$ cat config.mk
export PLATFORM = ihp-sg13g2
export DESIGN_NAME = r5fp_divsqrt_arb
export DESIGN_NICKNAME = d
export VERILOG_FILES = /design/src/rtl/r5fp_arb_pkg.sv /design/src/rtl/r5fp_rr_arb.sv /design/src/rtl/r5fp_divsqrt_arb.sv
export SDC_FILE = /design/constraint.sdc
export NUM_CORES = 1
export LEC_CHECK = 0
export BUFFER_PORTS_ARGS = -buffer_cell sg13g2_buf_1
export CORE_UTILIZATION = 48
export DETAILED_ROUTE_END_ITERATION = 12
export PLACE_DENSITY_LB_ADDON = 0.25
export SYNTH_ARGS = -nofsm -noshare
export SYNTH_HDL_FRONTEND = slang
export SYNTH_SLANG_ARGS = --single-unit
$ cat constraint.sdc
create_clock -name clk -period 1.27 [get_ports clk]
set_input_delay 0.3175 -clock clk [delete_from_list [all_inputs] [get_ports clk]]
set_output_delay 0.3175 -clock clk [all_outputs]
set_load 0.1 [all_outputs]
$ cat src/rtl/r5fp_arb_pkg.sv
// r5fp_arb_pkg: shared FSM state encoding and id-width helper for the divide/sqrt arbiter
package r5fp_arb_pkg;
  typedef enum logic [1:0] {
    IDLE  = 2'd0,
    ISSUE = 2'd1,
    BUSY  = 2'd2,
    RESP  = 2'd3
  } arb_state_e;
  function automatic int id_width(input int n);
    return n > 2 ? $clog2(n) : 1;
  endfunction
endpackage

$ cat src/rtl/r5fp_rr_arb.sv
// r5fp_rr_arb: round-robin one-hot grant over req, searching from the index after ptr
module r5fp_rr_arb #(
  parameter int N_REQ = 2,
  parameter int IDW   = 1
) (
  input  logic [N_REQ-1:0] req,
  input  logic [IDW-1:0]   ptr,
  output logic [N_REQ-1:0] gnt,
  output logic [IDW-1:0]   idx
);
  logic [IDW-1:0] j;
  always_comb begin
    gnt = '0;
    idx = '0;
    j   = '0;
    for (int k = N_REQ; k >= 1; k--) begin
      j = IDW'((int'(ptr) + k) % N_REQ);
      if (req[j]) begin
        gnt    = '0;
        gnt[j] = 1'b1;
        idx    = j;
      end
    end
  end
endmodule

$ cat src/rtl/r5fp_divsqrt_arb.sv
// r5fp_divsqrt_arb: round-robin arbiter sharing one integer divide/sqrt unit among N_REQ requesters
module r5fp_divsqrt_arb
  import r5fp_arb_pkg::*;
#(
  parameter int W     = 26,
  parameter int N_REQ = 2,
  localparam int IDW  = id_width(N_REQ)
) (
  input  logic               clk,
  input  logic               reset,
  input  logic [N_REQ-1:0]   req_valid_i,
  output logic [N_REQ-1:0]   req_ready_o,
  input  logic [N_REQ*W-1:0] req_N_i,
  input  logic [N_REQ*W-1:0] req_D_i,
  input  logic [N_REQ-1:0]   req_is_div_i,
  input  logic               flush_i,
  output logic [W-1:0]       unit_N_o,
  output logic [W-1:0]       unit_D_o,
  output logic               unit_is_div_o,
  output logic               unit_strobe_o,
  input  logic [W-1:0]       unit_Quo_i,
  input  logic [W-1:0]       unit_Rem_i,
  input  logic               unit_done_i,
  input  logic               unit_ready_i,
  output logic [N_REQ-1:0]   rsp_valid_o,
  input  logic [N_REQ-1:0]   rsp_ready_i,
  output logic [W-1:0]       rsp_Quo_o,
  output logic [W-1:0]       rsp_Rem_o,
  output logic [IDW-1:0]     rsp_id_o,
  output logic               busy_o
);
  arb_state_e state, state_nxt;
  logic [IDW-1:0] ptr, gnt_idx;
  logic [N_REQ-1:0] gnt;
  logic grant, rsp_fire;
  r5fp_rr_arb #(.N_REQ(N_REQ), .IDW(IDW)) u_rr (
    .req(req_valid_i),
    .ptr(ptr),
    .gnt(gnt),
    .idx(gnt_idx)
  );
  always_comb begin
    grant         = state == IDLE && unit_ready_i && !flush_i && |req_valid_i;
    rsp_fire      = state == RESP && rsp_ready_i[rsp_id_o];
    req_ready_o   = grant ? gnt : '0;
    rsp_valid_o   = state == RESP ? N_REQ'(1) << rsp_id_o : '0;
    unit_strobe_o = state == ISSUE;
    busy_o        = state != IDLE;
    state_nxt     = flush_i ? IDLE
                  : state == IDLE  ? (grant ? ISSUE : IDLE)
                  : state == ISSUE ? BUSY
                  : state == BUSY  ? (unit_done_i ? RESP : BUSY)
                  : (rsp_fire ? IDLE : RESP);
  end
  always_ff @(posedge clk) begin
    if (reset) begin
      state         <= IDLE;
      ptr           <= IDW'(N_REQ - 1);
      unit_N_o      <= '0;
      unit_D_o      <= '0;
      unit_is_div_o <= 1'b0;
      rsp_id_o      <= '0;
      rsp_Quo_o     <= '0;
      rsp_Rem_o     <= '0;
    end else begin
      state <= state_nxt;
      if (grant) begin
        ptr           <= gnt_idx;
        rsp_id_o      <= gnt_idx;
        unit_N_o      <= req_N_i[gnt_idx*W +: W];
        unit_D_o      <= req_D_i[gnt_idx*W +: W];
        unit_is_div_o <= req_is_div_i[gnt_idx];
      end
      if (state == BUSY && unit_done_i && !flush_i) begin
        rsp_Quo_o <= unit_Quo_i;
        rsp_Rem_o <= unit_Rem_i;
      end
    end
  end
endmodule

# After elaboration in Yosys (flattened, before gate mapping)

Cells that the tools add are included.

$add $sub $neg: 2
Multiply operators: 1
Order comparisons: 6
Equality and inequality tests: 3
Shift-type cells: 3
Muxes and demuxes: 24
Reductions and logical operators: 13

Operators with widths:

| kind                                                        | number |
|---|---|
| indexed part select 52 x 7 -> 26 bit                        | 2 |
| two-way mux 2 bit                                           | 8 |
| two-way mux 1 bit                                           | 14 |
| logical AND 1 bit                                           | 8 |
| less-than comparator 1 x 2 -> 1 bit (second input constant) | 4 |
| multiplier 1 x 4 -> 5 bit (second input constant)           | 1 |
| == test 2 bit (second input constant)                       | 2 |
| OR reduction 2 bit                                          | 2 |
| adder 1 bit (second input constant)                         | 2 |
| demux 1 bit (select 1 bit)                                  | 2 |
| == test 2 x 1 -> 1 bit (second input constant)              | 1 |
| greater-or-equal comparator 1 bit (second input constant)   | 2 |
| zero test 2 bit                                             | 1 |
| nonzero test 2 bit                                          | 1 |
| << shifter 1 x 1 -> 2 bit (first input constant)            | 1 |
| zero test 1 bit                                             | 1 |

Flip-flop bits (word level): 109
Input bits: 167
Output and inout port bits: 112
Logic and storage cells: 60

# Depth between registers and ports, before layout

Gate-level depths: netlist of the first run.

Depth in word-level cells: 8
Depth in mapped cells: 6

# By module

Synthesis of the first run repeated with hierarchy kept, for this count alone.

Cell total of the unflattened synthesis: 628
Area, all modules: 10,656.0 µm²

Modules (own cells, without submodules):

| module           | instances | cells each | area each (µm²) |
|---|---|---|---|
| r5fp_divsqrt_arb | 1         | 623        | 10,616.1 |
| r5fp_rr_arb      | 1         | 5          | 39.9 |

# Worst setup path before layout of the first run

No wires, ideal clock.

Path type: input -> output
From: input port req_valid_i[1]
To: output port req_ready_o[0]
Arrival: 1,278 ps
Required time: 952 ps
Setup slack: -326 ps
Stages on the path: 5
Cell sequence: nor2b_1 -> nand2b_1 -> buf_8 -> buf_4 -> nor2_1

Longest elaborated chain between the ends: 5

Ends and longest elaborated chain:

| element                                               | RTL line               | RTL |
|---|---|---|
| start, declared                                       | r5fp_divsqrt_arb.sv:11 | `input logic [N_REQ-1:0] req_valid_i,` |
| two-way mux 1 bit (not written as such) (2 in series) | r5fp_rr_arb.sv:18      | `if (req[j]) begin` |
| two-way mux 2 bit (2 in series)                       | r5fp_rr_arb.sv:18      |  |
| two-way mux 2 bit *                                   | r5fp_divsqrt_arb.sv:45 | `req_ready_o = grant ? gnt : '0;` |
| end, declared                                         | r5fp_divsqrt_arb.sv:12 | `output logic [N_REQ-1:0] req_ready_o,` |

Every way passes the cells marked *; elsewhere a longest branch is shown, timed or not. The select of a mux whose other input is x is not followed.

# Worst setup path after layout of the first run

From: register state[1]
To: output port req_ready_o[1]

Longest elaborated chain between the ends: 5

Ends and longest elaborated chain:

| element                         | RTL line               | RTL |
|---|---|---|
| start, declared                 | r5fp_divsqrt_arb.sv:32 | `arb_state_e state, state_nxt;` |
| start signal, assigned          | r5fp_divsqrt_arb.sv:66 | `state <= state_nxt;` |
| zero test 2 bit                 | r5fp_divsqrt_arb.sv:43 | `grant = state == IDLE && unit_ready_i && !flush_i && \|req_valid_i;` |
| logical AND 1 bit (3 in series) | r5fp_divsqrt_arb.sv:43 |  |
| two-way mux 2 bit               | r5fp_divsqrt_arb.sv:45 |  |

No other way between the ends.

==> key figures, run 1 <==
STA
  – Fmax: 0.760 GHz
  – Final-layout worst hold slack: 0.190 ns
  – Unrepaired setup endpoints after global routing: yes
  – Final Hold Viols: 0
  – Final period util: 104%
  – Setup slack after layout: -0.0455 ns
  – Least-Margin Pin Slew: 0.433 ns
  – Total negative setup slack: -0.0859 ns
  – Max transition margin: 82.7%
  – Final Skew: 0.00508 ns
  – Post-layout minimum cycle time: 1.32 ns
  – Final Max Tran Viols: 0
  – Max-fanout violation count: 1
  – Final setup violation count: 2

Floorplanning
  – Tap cell instance count: 0
  – Die outline area: 31600 sq um
  – Horizontal extent of the die: 178 um
  – Initial core utilization: 49.2%
  – Ports: 279
  – Standard cell core area: 19900 sq um
  – Row count: 37
  – Overall die height: 178 um

Final layout
  – Sequential cell area: 5340 sq um
  – Antenna diode instance count: 0
  – Area occupied by multi-input gates: 3430 sq um
  – Commonest non-fill, non-tap cells in the layout: sg13g2_buf_1 (263), sg13g2_buf_2 (111), sg13g2_tiehi (109), sg13g2_dfrbpq_1 (107), sg13g2_nand2_1 (106)
  – Filler instances: 993
  – Signed area change from the synthesized netlist to the final layout: 42.7%
  – Fraction of layout instances using a drive strength above 1: 15.1%
  – Nets: 1198
  – Commonest non-fill, non-tap cell in the layout: sg13g2_buf_1

GRT
  – Total routing usage reported by global routing: 10.5%
  – Pin count of the biggest net entering global routing: 17
  – Vias in the first global route: 5651
  – Antenna violations before repair: 0
  – GR Overflow Total: 0
  – First-pass GRT wire length: 37600 um

Yosys
  – Ys Warns: 1
  – Gate Count Post-Synth: 564
  – Fraction of post-synthesis cell area in the top cell type by area: 54.6%
  – Cells taking the most area after synthesis: sg13g2_dfrbpq_1 (55%), sg13g2_nand2_1 (7.9%), sg13g2_a221oi_1 (7.9%)
  – Synthesized area divided by synthesized cell count: 17.3 sq um
  – Proportion of synthesized chip area in sequential cells: 54.6%
  – Biggest area consumer among synthesized cells: sg13g2_dfrbpq_1
  – Count of unique library cells instantiated by Yosys: 23
  – Post-Syn Area: 9780 sq um
  – #FFs+latches synth: 109

Placed design
  – Half-perimeter wire length of the detailed placement result: 20900 um
  – Count of input and output buffers: 278
  – Final weighted congestion in routability-driven placement: 0.608

Status
  – Outcome: complete, but fails checks
  – Failing checks: max-fanout violations, negative setup slack

Power and ir drop
  – Peak supply drop: 11.2 mV
  – Total power: 8.79 mW
  – Pwr/cell area: 629 nW/um^2
  – Static power due to leakage: 449 nW

Detailed routing
  – Total detailed-routing wirelength: 25100 um
  – Via density: 5.09
  – Residual DRC: 0
  – Detailed-route wire length per cell: 24.3 um
  – Metal3 layer wire length in the routed design: 10900 um
  – Metal2 layer wirelength in the final routing: 13600 um
  – Detailed Route Iter0 Violations: 297
  – Via Count: 5257
  – Iteration count of the initial detailed-routing pass: 4
  – Remaining number of nets flagged by the antenna check after routing: 0
  – Metal4 routed wirelength: 573 um

Job
  – Number of maximum-capacitance constraint violations: 0

Clocking
  – Clock tree from TritonCTS: built
  – Maximum buffer depth of the clock tree: 2
  – Number of buffers created by CTS: 17
  – Number of hold buffers added after cts: 0
  – Clk root buf: sg13g2_buf_8
  – # clock sinks: 109
  – Later-pin clock latency in the skew report: 0.29 ns
  – Clock-pin slew on the worst setup and hold paths: 0.03 ns
  – Htree depth: 4

Worst setup path
  – Arrival time worst endpoint: 1.00 ns
  – Type of the worst setup path: reg2out
  – Critical Path End Type: output pin
  – Critical path startpoint category: register
  – Crit Path Max Fanout: 3
  – Crit path required time: 0.95 ns

Min path
  – Type of the worst min-delay path: in2reg
-- stage by stage --
step | cell area, sq um | instances | utilization [%] | worst slack, ns
6_report | 14000 | 1032 | 70.3 | -0.0455
5_1_grt | 14000 | 1032 | 70.3 | -0.141
4_1_cts | 13900 | 1029 | 69.8 | -0.0763
3_5_place_dp | 13000 | 998 | 65.3 | -0.0326
3_3_place_gp | 13000 | 997 | 65.2 | 0.0103
2_1_floorplan | 10600 | 672 | - | -0.0413
-- path summary, 6_finish.rpt --
path,from,end,slack [ns],cells after the start
setup / recovery,state[1],req_ready_o[1],-0.05,5
hold / removal,unit_Rem_i[3],rsp_Rem_o[3],0.19,3
setup reg to reg,state[1],unit_N_o[24],0.07,9
hold reg to reg,rsp_Quo_o[14],rsp_Quo_o[14],0.30,2
-- kinds of logic after synthesis --
| group | after synthesis | synth area share [%] |
|---|---|---|
| multiplexers | 1 | 0.185 |
| buffers and inverters | 111 | 10.4 |
| AO/OA/AOI/OAI | 163 | 18.1 |
| AND/OR/NAND/NOR | 179 | 16.7 |
| flip-flops | 109 | 54.6 |
| other | 1 | 0.0742 |
-- report_power, final --
part | internal [mW] | total, mW | switching, mW
sequential | 4.79 | 4.83 | 0.0389
clock | 1.89 | 2.87 | 0.982
combinational | 0.330 | 1.08 | 0.752
total | 7.01 | 8.79 | 1.77
-- worst max-delay path: stages, from the launching register on --
cell	delay, ns
sg13g2_dfrbpq_2	0.19
sg13g2_nor2_2	0.08
sg13g2_and3_1	0.14
sg13g2_nand3_1	0.13
sg13g2_inv_2	0.07
sg13g2_buf_16	0.10
-- what timing repair did --
item,4_1_cts,5_1_grt
endpoints found under the hold margin,0,0
resized for setup,6,17
setup buffers,11,6
cloned,0,0
endpoints found under the setup margin,2,49
pin swaps,4,8
-- layout make-up --
cell class                 instances  share of cell area (%)
sequential                       109                    38.3
inverter                          57                    2.24
multi-input combinational        343                    24.6
timing repair buffer             394                    23.8
tie                              109                    5.67
clock inverter                     3                   0.117
clock buffer                      17                    5.37
-- flip-flops by register name (all words and copies together) (netlist names) --
signal	cells
ptr	1
unit_is_div_o	1
rsp_Quo_o	26
rsp_id_o	1
unit_N_o	26
unit_D_o	26
rsp_Rem_o	26
state	2
-- metal layers --
layer	vias to the layer above	GRT usage, %	share of wire [%]
Metal5	-	0	0
Metal4	0	0.115	2.3
Metal3	99	16.7	44
Metal2	2294	26.0	54
Metal1	2864	-	-
-- synth_stat cells --
master and instances:
sg13g2_inv_1 57, sg13g2_buf_4 13, sg13g2_nor3_1 1, sg13g2_buf_8 12, sg13g2_buf_2 13, sg13g2_nand2_1 107
sg13g2_and3_1 2, sg13g2_nor2_2 1, sg13g2_mux2_1 1, sg13g2_a21oi_1 54, sg13g2_nor2_1 3, sg13g2_a221oi_1 53
sg13g2_tiehi 1, sg13g2_dfrbpq_1 109, sg13g2_or2_1 1, sg13g2_buf_1 16, sg13g2_nand2b_1 2, sg13g2_o21ai_1 56
sg13g2_nor4_1 1, sg13g2_nand3_1 2, sg13g2_nand3b_1 54, sg13g2_nand4_1 1, sg13g2_nor2b_1 4
Note: power is estimated with default switching activity, not from simulation.
==> inputs of run 2 (changes only) <==
--- a/config.mk
+++ b/config.mk
@@ -7,6 +7,9 @@
 export LEC_CHECK = 0
 export BUFFER_PORTS_ARGS = -buffer_cell sg13g2_buf_1
-export CORE_UTILIZATION = 48
+export CELL_PAD_IN_SITES_DETAIL_PLACEMENT = 1
+export CELL_PAD_IN_SITES_GLOBAL_PLACEMENT = 2
+export CORE_UTILIZATION = 30
 export DETAILED_ROUTE_END_ITERATION = 12
+export GPL_ROUTABILITY_DRIVEN = 1
 export PLACE_DENSITY_LB_ADDON = 0.25
 export SYNTH_ARGS = -nofsm -noshare
==> constraint.sdc (replaced) <==
create_clock -name clk -period 1.27 [get_ports clk]
set_input_delay 0.3175 -clock clk [delete_from_list [all_inputs] [get_ports clk]]
set_output_delay 0.3175 -clock clk [all_outputs]
set_load 0.01 [all_outputs]
==> key figures, run 2 (synthesis gave the netlist of run 1 again) <==
Worst setup path
  – Arrival time worst endpoint: 0.96 ns (-0.04 ns)
  – Critical Path End Type: output pin
  – Reg2reg setup slack: 0.10 ns (+0.03 ns)
  – Type of the worst setup path: reg2out
  – Crit path required time: 0.95 ns (about the same)
  – Critical path startpoint category: register
  – Crit Path Max Fanout: 4 (+1)

GRT
  – Vias in the first global route: 5951 (+5.3%)
  – GR Overflow Total: 0 (unchanged)
  – Pin count of the biggest net entering global routing: 17 (unchanged)
  – First-pass GRT wire length: 41700 um (+11%)
  – Antenna violations before repair: 0 (unchanged)
  – Total routing usage reported by global routing: 8.03% (-2.4 points)

STA
  – Max-fanout violation count: 1 (unchanged)
  – Final Hold Viols: 0 (unchanged)
  – Setup slack after layout: -0.0114 ns (+0.0341 ns)
  – Fmax: 0.780 GHz (+2.7%)
  – Final Max Tran Viols: 0 (unchanged)
  – Least-Margin Pin Slew: 0.195 ns (-0.238 ns)
  – Unrepaired setup endpoints after global routing: yes
  – Final period util: 101% (-2.7 points)
  – Final-layout worst hold slack: 0.180 ns (-0.0101 ns)
  – Final Skew: 0.00290 ns (-0.00218 ns)
  – Final setup violation count: 2 (unchanged)
  – Post-layout minimum cycle time: 1.28 ns (-0.0341 ns)
  – Max transition margin: 92.2% (+9.5 points)

Floorplanning
  – Initial core utilization: 30.6% (-19 points)
  – Overall die height: 216 um (+21%)
  – Ports: 279 (unchanged)
  – Horizontal extent of the die: 216 um (+21%)
  – Standard cell core area: 32000 sq um (+61%)
  – Tap cell instance count: 0 (unchanged)
  – Row count: 47 (+27%)
  – Die outline area: 46500 sq um (+47%)

Detailed routing
  – Iteration count of the initial detailed-routing pass: 4 (unchanged)
  – Total detailed-routing wirelength: 28500 um (+14%)
  – Residual DRC: 0 (unchanged)
  – Via density: 5.11 (+0.39%)
  – Via Count: 5293 (+0.68%)
  – Detailed Route Iter0 Violations: 199 (-33%)
  – Remaining number of nets flagged by the antenna check after routing: 0 (unchanged)
  – Detailed-route wire length per cell: 27.5 um (+13%)

Placed design
  – Half-perimeter wire length of the detailed placement result: 24000 um (+15%)
  – Count of input and output buffers: 278 (unchanged)
  – Pre-CTS worst setup slack: -0.191 ns (-0.158 ns)
  – Final weighted congestion in routability-driven placement: 0.575 (-5.4%)
  – Post-placement cell area: 13000 sq um (about the same)

Clocking
  – Number of hold buffers added after cts: 0 (unchanged)
  – Clock tree from TritonCTS: built
  – # clock sinks: 109 (unchanged)
  – Clk root buf: sg13g2_buf_8
  – Later-pin clock latency in the skew report: 0.30 ns (about the same)
  – Maximum buffer depth of the clock tree: 2 (unchanged)
  – Clock-pin slew on the worst setup and hold paths: 0.03 ns (about the same)
  – Number of buffers created by CTS: 17 (unchanged)
  – Htree depth: 4 (unchanged)

Status
  – Failing checks: max-fanout violations, negative setup slack
  – Outcome: complete, but fails checks

Power and ir drop
  – Static power due to leakage: 1100 nW (+140%)
  – Pwr/cell area: 606 nW/um^2 (-3.8%)
  – Peak supply drop: 6.53 mV (-42%)

Final layout
  – Commonest non-fill, non-tap cell in the layout: sg13g2_buf_1
  – Final Util: 43.6% (-27 points)
  – Fraction of layout instances using a drive strength above 1: 7.25% (-7.9 points)
  – Commonest non-fill, non-tap cells in the layout: sg13g2_buf_1 (347), sg13g2_tiehi (109), sg13g2_nand2_1 (106), sg13g2_dfrbpq_1 (106), sg13g2_inv_1 (60)
  – Post-route cell area: 13900 sq um (-0.16%)
  – Signed area change from the synthesized netlist to the final layout: 42.5%
  – Antenna diode instance count: 0 (unchanged)
  – Filler instances: 2328 (+130%)
  – Sequential cell area: 5350 sq um (about the same)
  – Nets: 1201 (+0.25%)
  – Area occupied by multi-input gates: 3430 sq um (+0.16%)

Min path
  – Type of the worst min-delay path: in2reg

Job
  – Number of maximum-capacitance constraint violations: 0 (unchanged)
## run 2: changes by cell type in the layout (fill, tap and decap cells not counted), sizes merged
cell / before / now
buf: 411 / 414
## run 2: cell type report
cell class                      count  area share (%)
Inverter                           57            2.23
Timing Repair Buffer              397            23.6
Sequential cell                   109            38.3
Clock inverter                      3           0.117
Tie cell                          109            5.68
Multi-Input combinational cell    343            24.6
Clock buffer                       17            5.38
## run 2: repair_timing
action,in CTS,in global routing
gates resized for setup,6,16
endpoints found under the setup margin,2,58
setup buffers,10,5
pin swaps,4,6
## run 2: worst max-delay path, stage by stage, from the launching register on
cell             delay, ns
sg13g2_dfrbpq_2       0.18
sg13g2_nor2_2         0.09
sg13g2_buf_1          0.09
sg13g2_nand3_1        0.12
sg13g2_nor2_2         0.09
sg13g2_buf_8          0.09
## run 2: metal layers
layer | wire length (um) | share of wire [%] | GRT usage (%)
Metal4 | 211 | 0.74 | 0
Metal3 | 13100 | 46 | 13.2
Metal2 | 15200 | 53 | 19.5
Metal5 | 0 | 0 | 0
## run 2: final timing paths
| path | from | to | depth (start not counted) |
|---|---|---|---|
| worst min register to register | rsp_Rem_o[13] | rsp_Rem_o[13] | 2 |
| worst max register to register | ptr | unit_N_o[25] | 9 |
| worst min-delay path | unit_Rem_i[4] | rsp_Rem_o[4] | 3 |
| worst max-delay path | state[1] | req_ready_o[0] | 5 |
## run 2: where the power goes
part | total (mW) | internal, mW | switching (mW)
sequential | 4.83 | 4.79 | 0.0369
combinational | 0.727 | 0.332 | 0.395
clock | 2.89 | 1.89 | 0.992
## run 2: metrics by stage
stage	total power [mW]	std cells	setup TNS, ns
6_report	8.44	1035	-0.0131
5_1_grt	8.73	1035	-0.261
4_1_cts	8.53	1030	-0.0429
3_5_place_dp	5.58	1000	-2.06
3_3_place_gp	5.57	999	-0.184
2_1_floorplan	5.22	672	0
==> inputs of run 3 (changes only) <==
PLACE_DENSITY = 0.84   (was default)
PLACE_DENSITY_LB_ADDON = default   (was 0.25)
==> key figures, run 3 (synthesis gave the netlist of run 1 again) <==
Status
  – Outcome: complete, but fails checks
  – Failing checks: max-fanout violations, negative setup slack

Worst setup path
  – Type of the worst setup path: reg2out
  – Critical path startpoint category: register
  – Crit Path Max Fanout: 4 (unchanged)
  – Critical Path End Type: output pin
  – Arrival time worst endpoint: 0.99 ns (+0.03 ns)
  – Reg2reg setup slack: 0.14 ns (+0.04 ns)
  – Crit path required time: 0.95 ns (about the same)

Clocking
  – Later-pin clock latency in the skew report: 0.30 ns (about the same)
  – Number of buffers created by CTS: 17 (unchanged)
  – Number of hold buffers added after cts: 0 (unchanged)
  – Maximum buffer depth of the clock tree: 2 (unchanged)
  – # clock sinks: 109 (unchanged)
  – Clock-pin slew on the worst setup and hold paths: 0.03 ns (about the same)
  – Clk root buf: sg13g2_buf_8
  – Htree depth: 4 (unchanged)
  – Clock tree from TritonCTS: built

STA
  – Setup slack after layout: -0.0401 ns (-0.0288 ns)
  – Max transition margin: 90.8% (-1.5 points)
  – Final Max Tran Viols: 0 (unchanged)
  – Final setup violation count: 1 (-1)
  – Final period util: 103% (+2.3 points)
  – Final Skew: 0.00309 ns (+0.000182 ns)
  – Max-fanout violation count: 1 (unchanged)
  – Final Hold Viols: 0 (unchanged)
  – Post-layout minimum cycle time: 1.31 ns (+0.0288 ns)
  – Total negative setup slack: -0.0401 ns (-0.0271 ns)
  – Least-Margin Pin Slew: 0.231 ns (+0.0364 ns)
  – Unrepaired setup endpoints after global routing: yes
  – Fmax: 0.763 GHz (-2.2%)

Job
  – Number of maximum-capacitance constraint violations: 0 (unchanged)

Detailed routing
  – Iteration count of the initial detailed-routing pass: 4 (unchanged)
  – Residual DRC: 0 (unchanged)
  – Detailed-route wire length per cell: 27.9 um (+1.3%)
  – Detailed Route Iter0 Violations: 243 (+22%)
  – Total detailed-routing wirelength: 28500 um (+0.13%)
  – Via Count: 5354 (+1.2%)
  – Remaining number of nets flagged by the antenna check after routing: 0 (unchanged)
  – Via density: 5.23 (+2.3%)

Final layout
  – Post-route cell area: 13700 sq um (-1.6%)
  – Signed area change from the synthesized netlist to the final layout: 40.2%
  – Antenna diode instance count: 0 (unchanged)
  – Commonest non-fill, non-tap cells in the layout: sg13g2_buf_1 (341), sg13g2_tiehi (109), sg13g2_nand2_1 (106), sg13g2_dfrbpq_1 (106), sg13g2_inv_1 (60)
  – Final Util: 42.9% (-0.71 points)
  – Fraction of layout instances using a drive strength above 1: 6.65% (-0.60 points)
  – Commonest non-fill, non-tap cell in the layout: sg13g2_buf_1
  – Nets: 1189 (-1.0%)

Power and ir drop
  – Peak supply drop: 9.34 mV (+43%)
  – Total power: 8.41 mW (-0.32%)
  – Static power due to leakage: 1110 nW (+1.1%)
  – Pwr/cell area: 614 nW/um^2 (+1.3%)

Placed design
  – Count of input and output buffers: 278 (unchanged)
  – Pre-CTS worst setup slack: -0.122 ns (+0.0689 ns)
  – Half-perimeter wire length of the detailed placement result: 24300 um (+1.0%)
  – Post-placement cell area: 12800 sq um (-1.0%)
  – Final weighted congestion in routability-driven placement: 0.556 (-3.3%)

Floorplanning
  – Die outline area: 46500 sq um (unchanged)
  – Row count: 47 (unchanged)
  – Initial core utilization: 30.6% (unchanged)
  – Tap cell instance count: 0 (unchanged)
  – Ports: 279 (unchanged)
  – Horizontal extent of the die: 216 um (unchanged)
  – Standard cell core area: 32000 sq um (unchanged)
  – Overall die height: 216 um (unchanged)

GRT
  – Metal4 track utilization from global routing: 0.171% (+0.17 points)
  – Global Route Metal2 Usage: 21.8% (+2.3 points)
  – GR Overflow Total: 0 (unchanged)
  – First-pass GRT wire length: 42600 um (+2.1%)
  – Grt Metal3 use: 11.6% (-1.6 points)
  – Pin count of the biggest net entering global routing: 17 (unchanged)
  – Antenna violations before repair: 0 (unchanged)
  – Vias in the first global route: 5810 (-2.4%)
  – Busiest metal layer after global routing: Metal2
  – Total routing usage reported by global routing: 8.13% (+0.099 points)

Min path
  – Type of the worst min-delay path: in2reg
run 3: changes by cell type in the layout (fill, tap and decap cells not counted), sizes merged:
cell and change:
buf -12
run 3: repair_timing:
action,CTS,global route
pin swaps,4,3
setup endpoints to repair,2,37
endpoints found under the hold margin,0,0
gates resized for setup,6,10
setup buffers,5,2
run 3: final timing paths:
path,from,endpoint,depth (start not counted)
worst min-delay path,unit_Quo_i[6],rsp_Quo_o[6],3
worst max-delay path,state[0],req_ready_o[1],5
worst min register to register,rsp_Rem_o[17],rsp_Rem_o[17],2
worst max register to register,state[0],unit_D_o[21],6
run 3: final cells by class:
cell class	count	area (sq um)
fillers	2348	18300
inverters	57	310
clock inverters	3	16.3
multi-input cells	343	3430
flip-flops and latches	109	5350
tie cells	109	791
clock buffers	17	749
repair buffers	385	3070
run 3: layer usage:
| layer | vias up | wire [um] |
|---|---|---|
| Metal1 | 2848 | - |
| Metal2 | 2439 | 16700 |
| Metal3 | 67 | 11400 |
| Metal4 | 0 | 505 |
| Metal5 | - | 0 |
run 3: through the flow:
stage          hold WS, ns  std cells
6_report             0.180       1023
2_1_floorplan        0.278        672
3_3_place_gp         0.283        995
3_5_place_dp         0.288        996
5_1_grt              0.148       1023
4_1_cts              0.150       1021
run 3: report_power, final:
part	total, mW	internal, mW	switching, mW
Combinational	0.684	0.300	0.384
Clock	2.90	1.89	1.01
Sequential	4.83	4.79	0.0373
run 3: critical path, cell delays in order (launching register included):
cell and delay, ns:
sg13g2_dfrbpq_2 0.18, sg13g2_nor2_2 0.09, sg13g2_and3_1 0.15, sg13g2_nand3_1 0.11
sg13g2_inv_1 0.07, sg13g2_buf_8 0.08
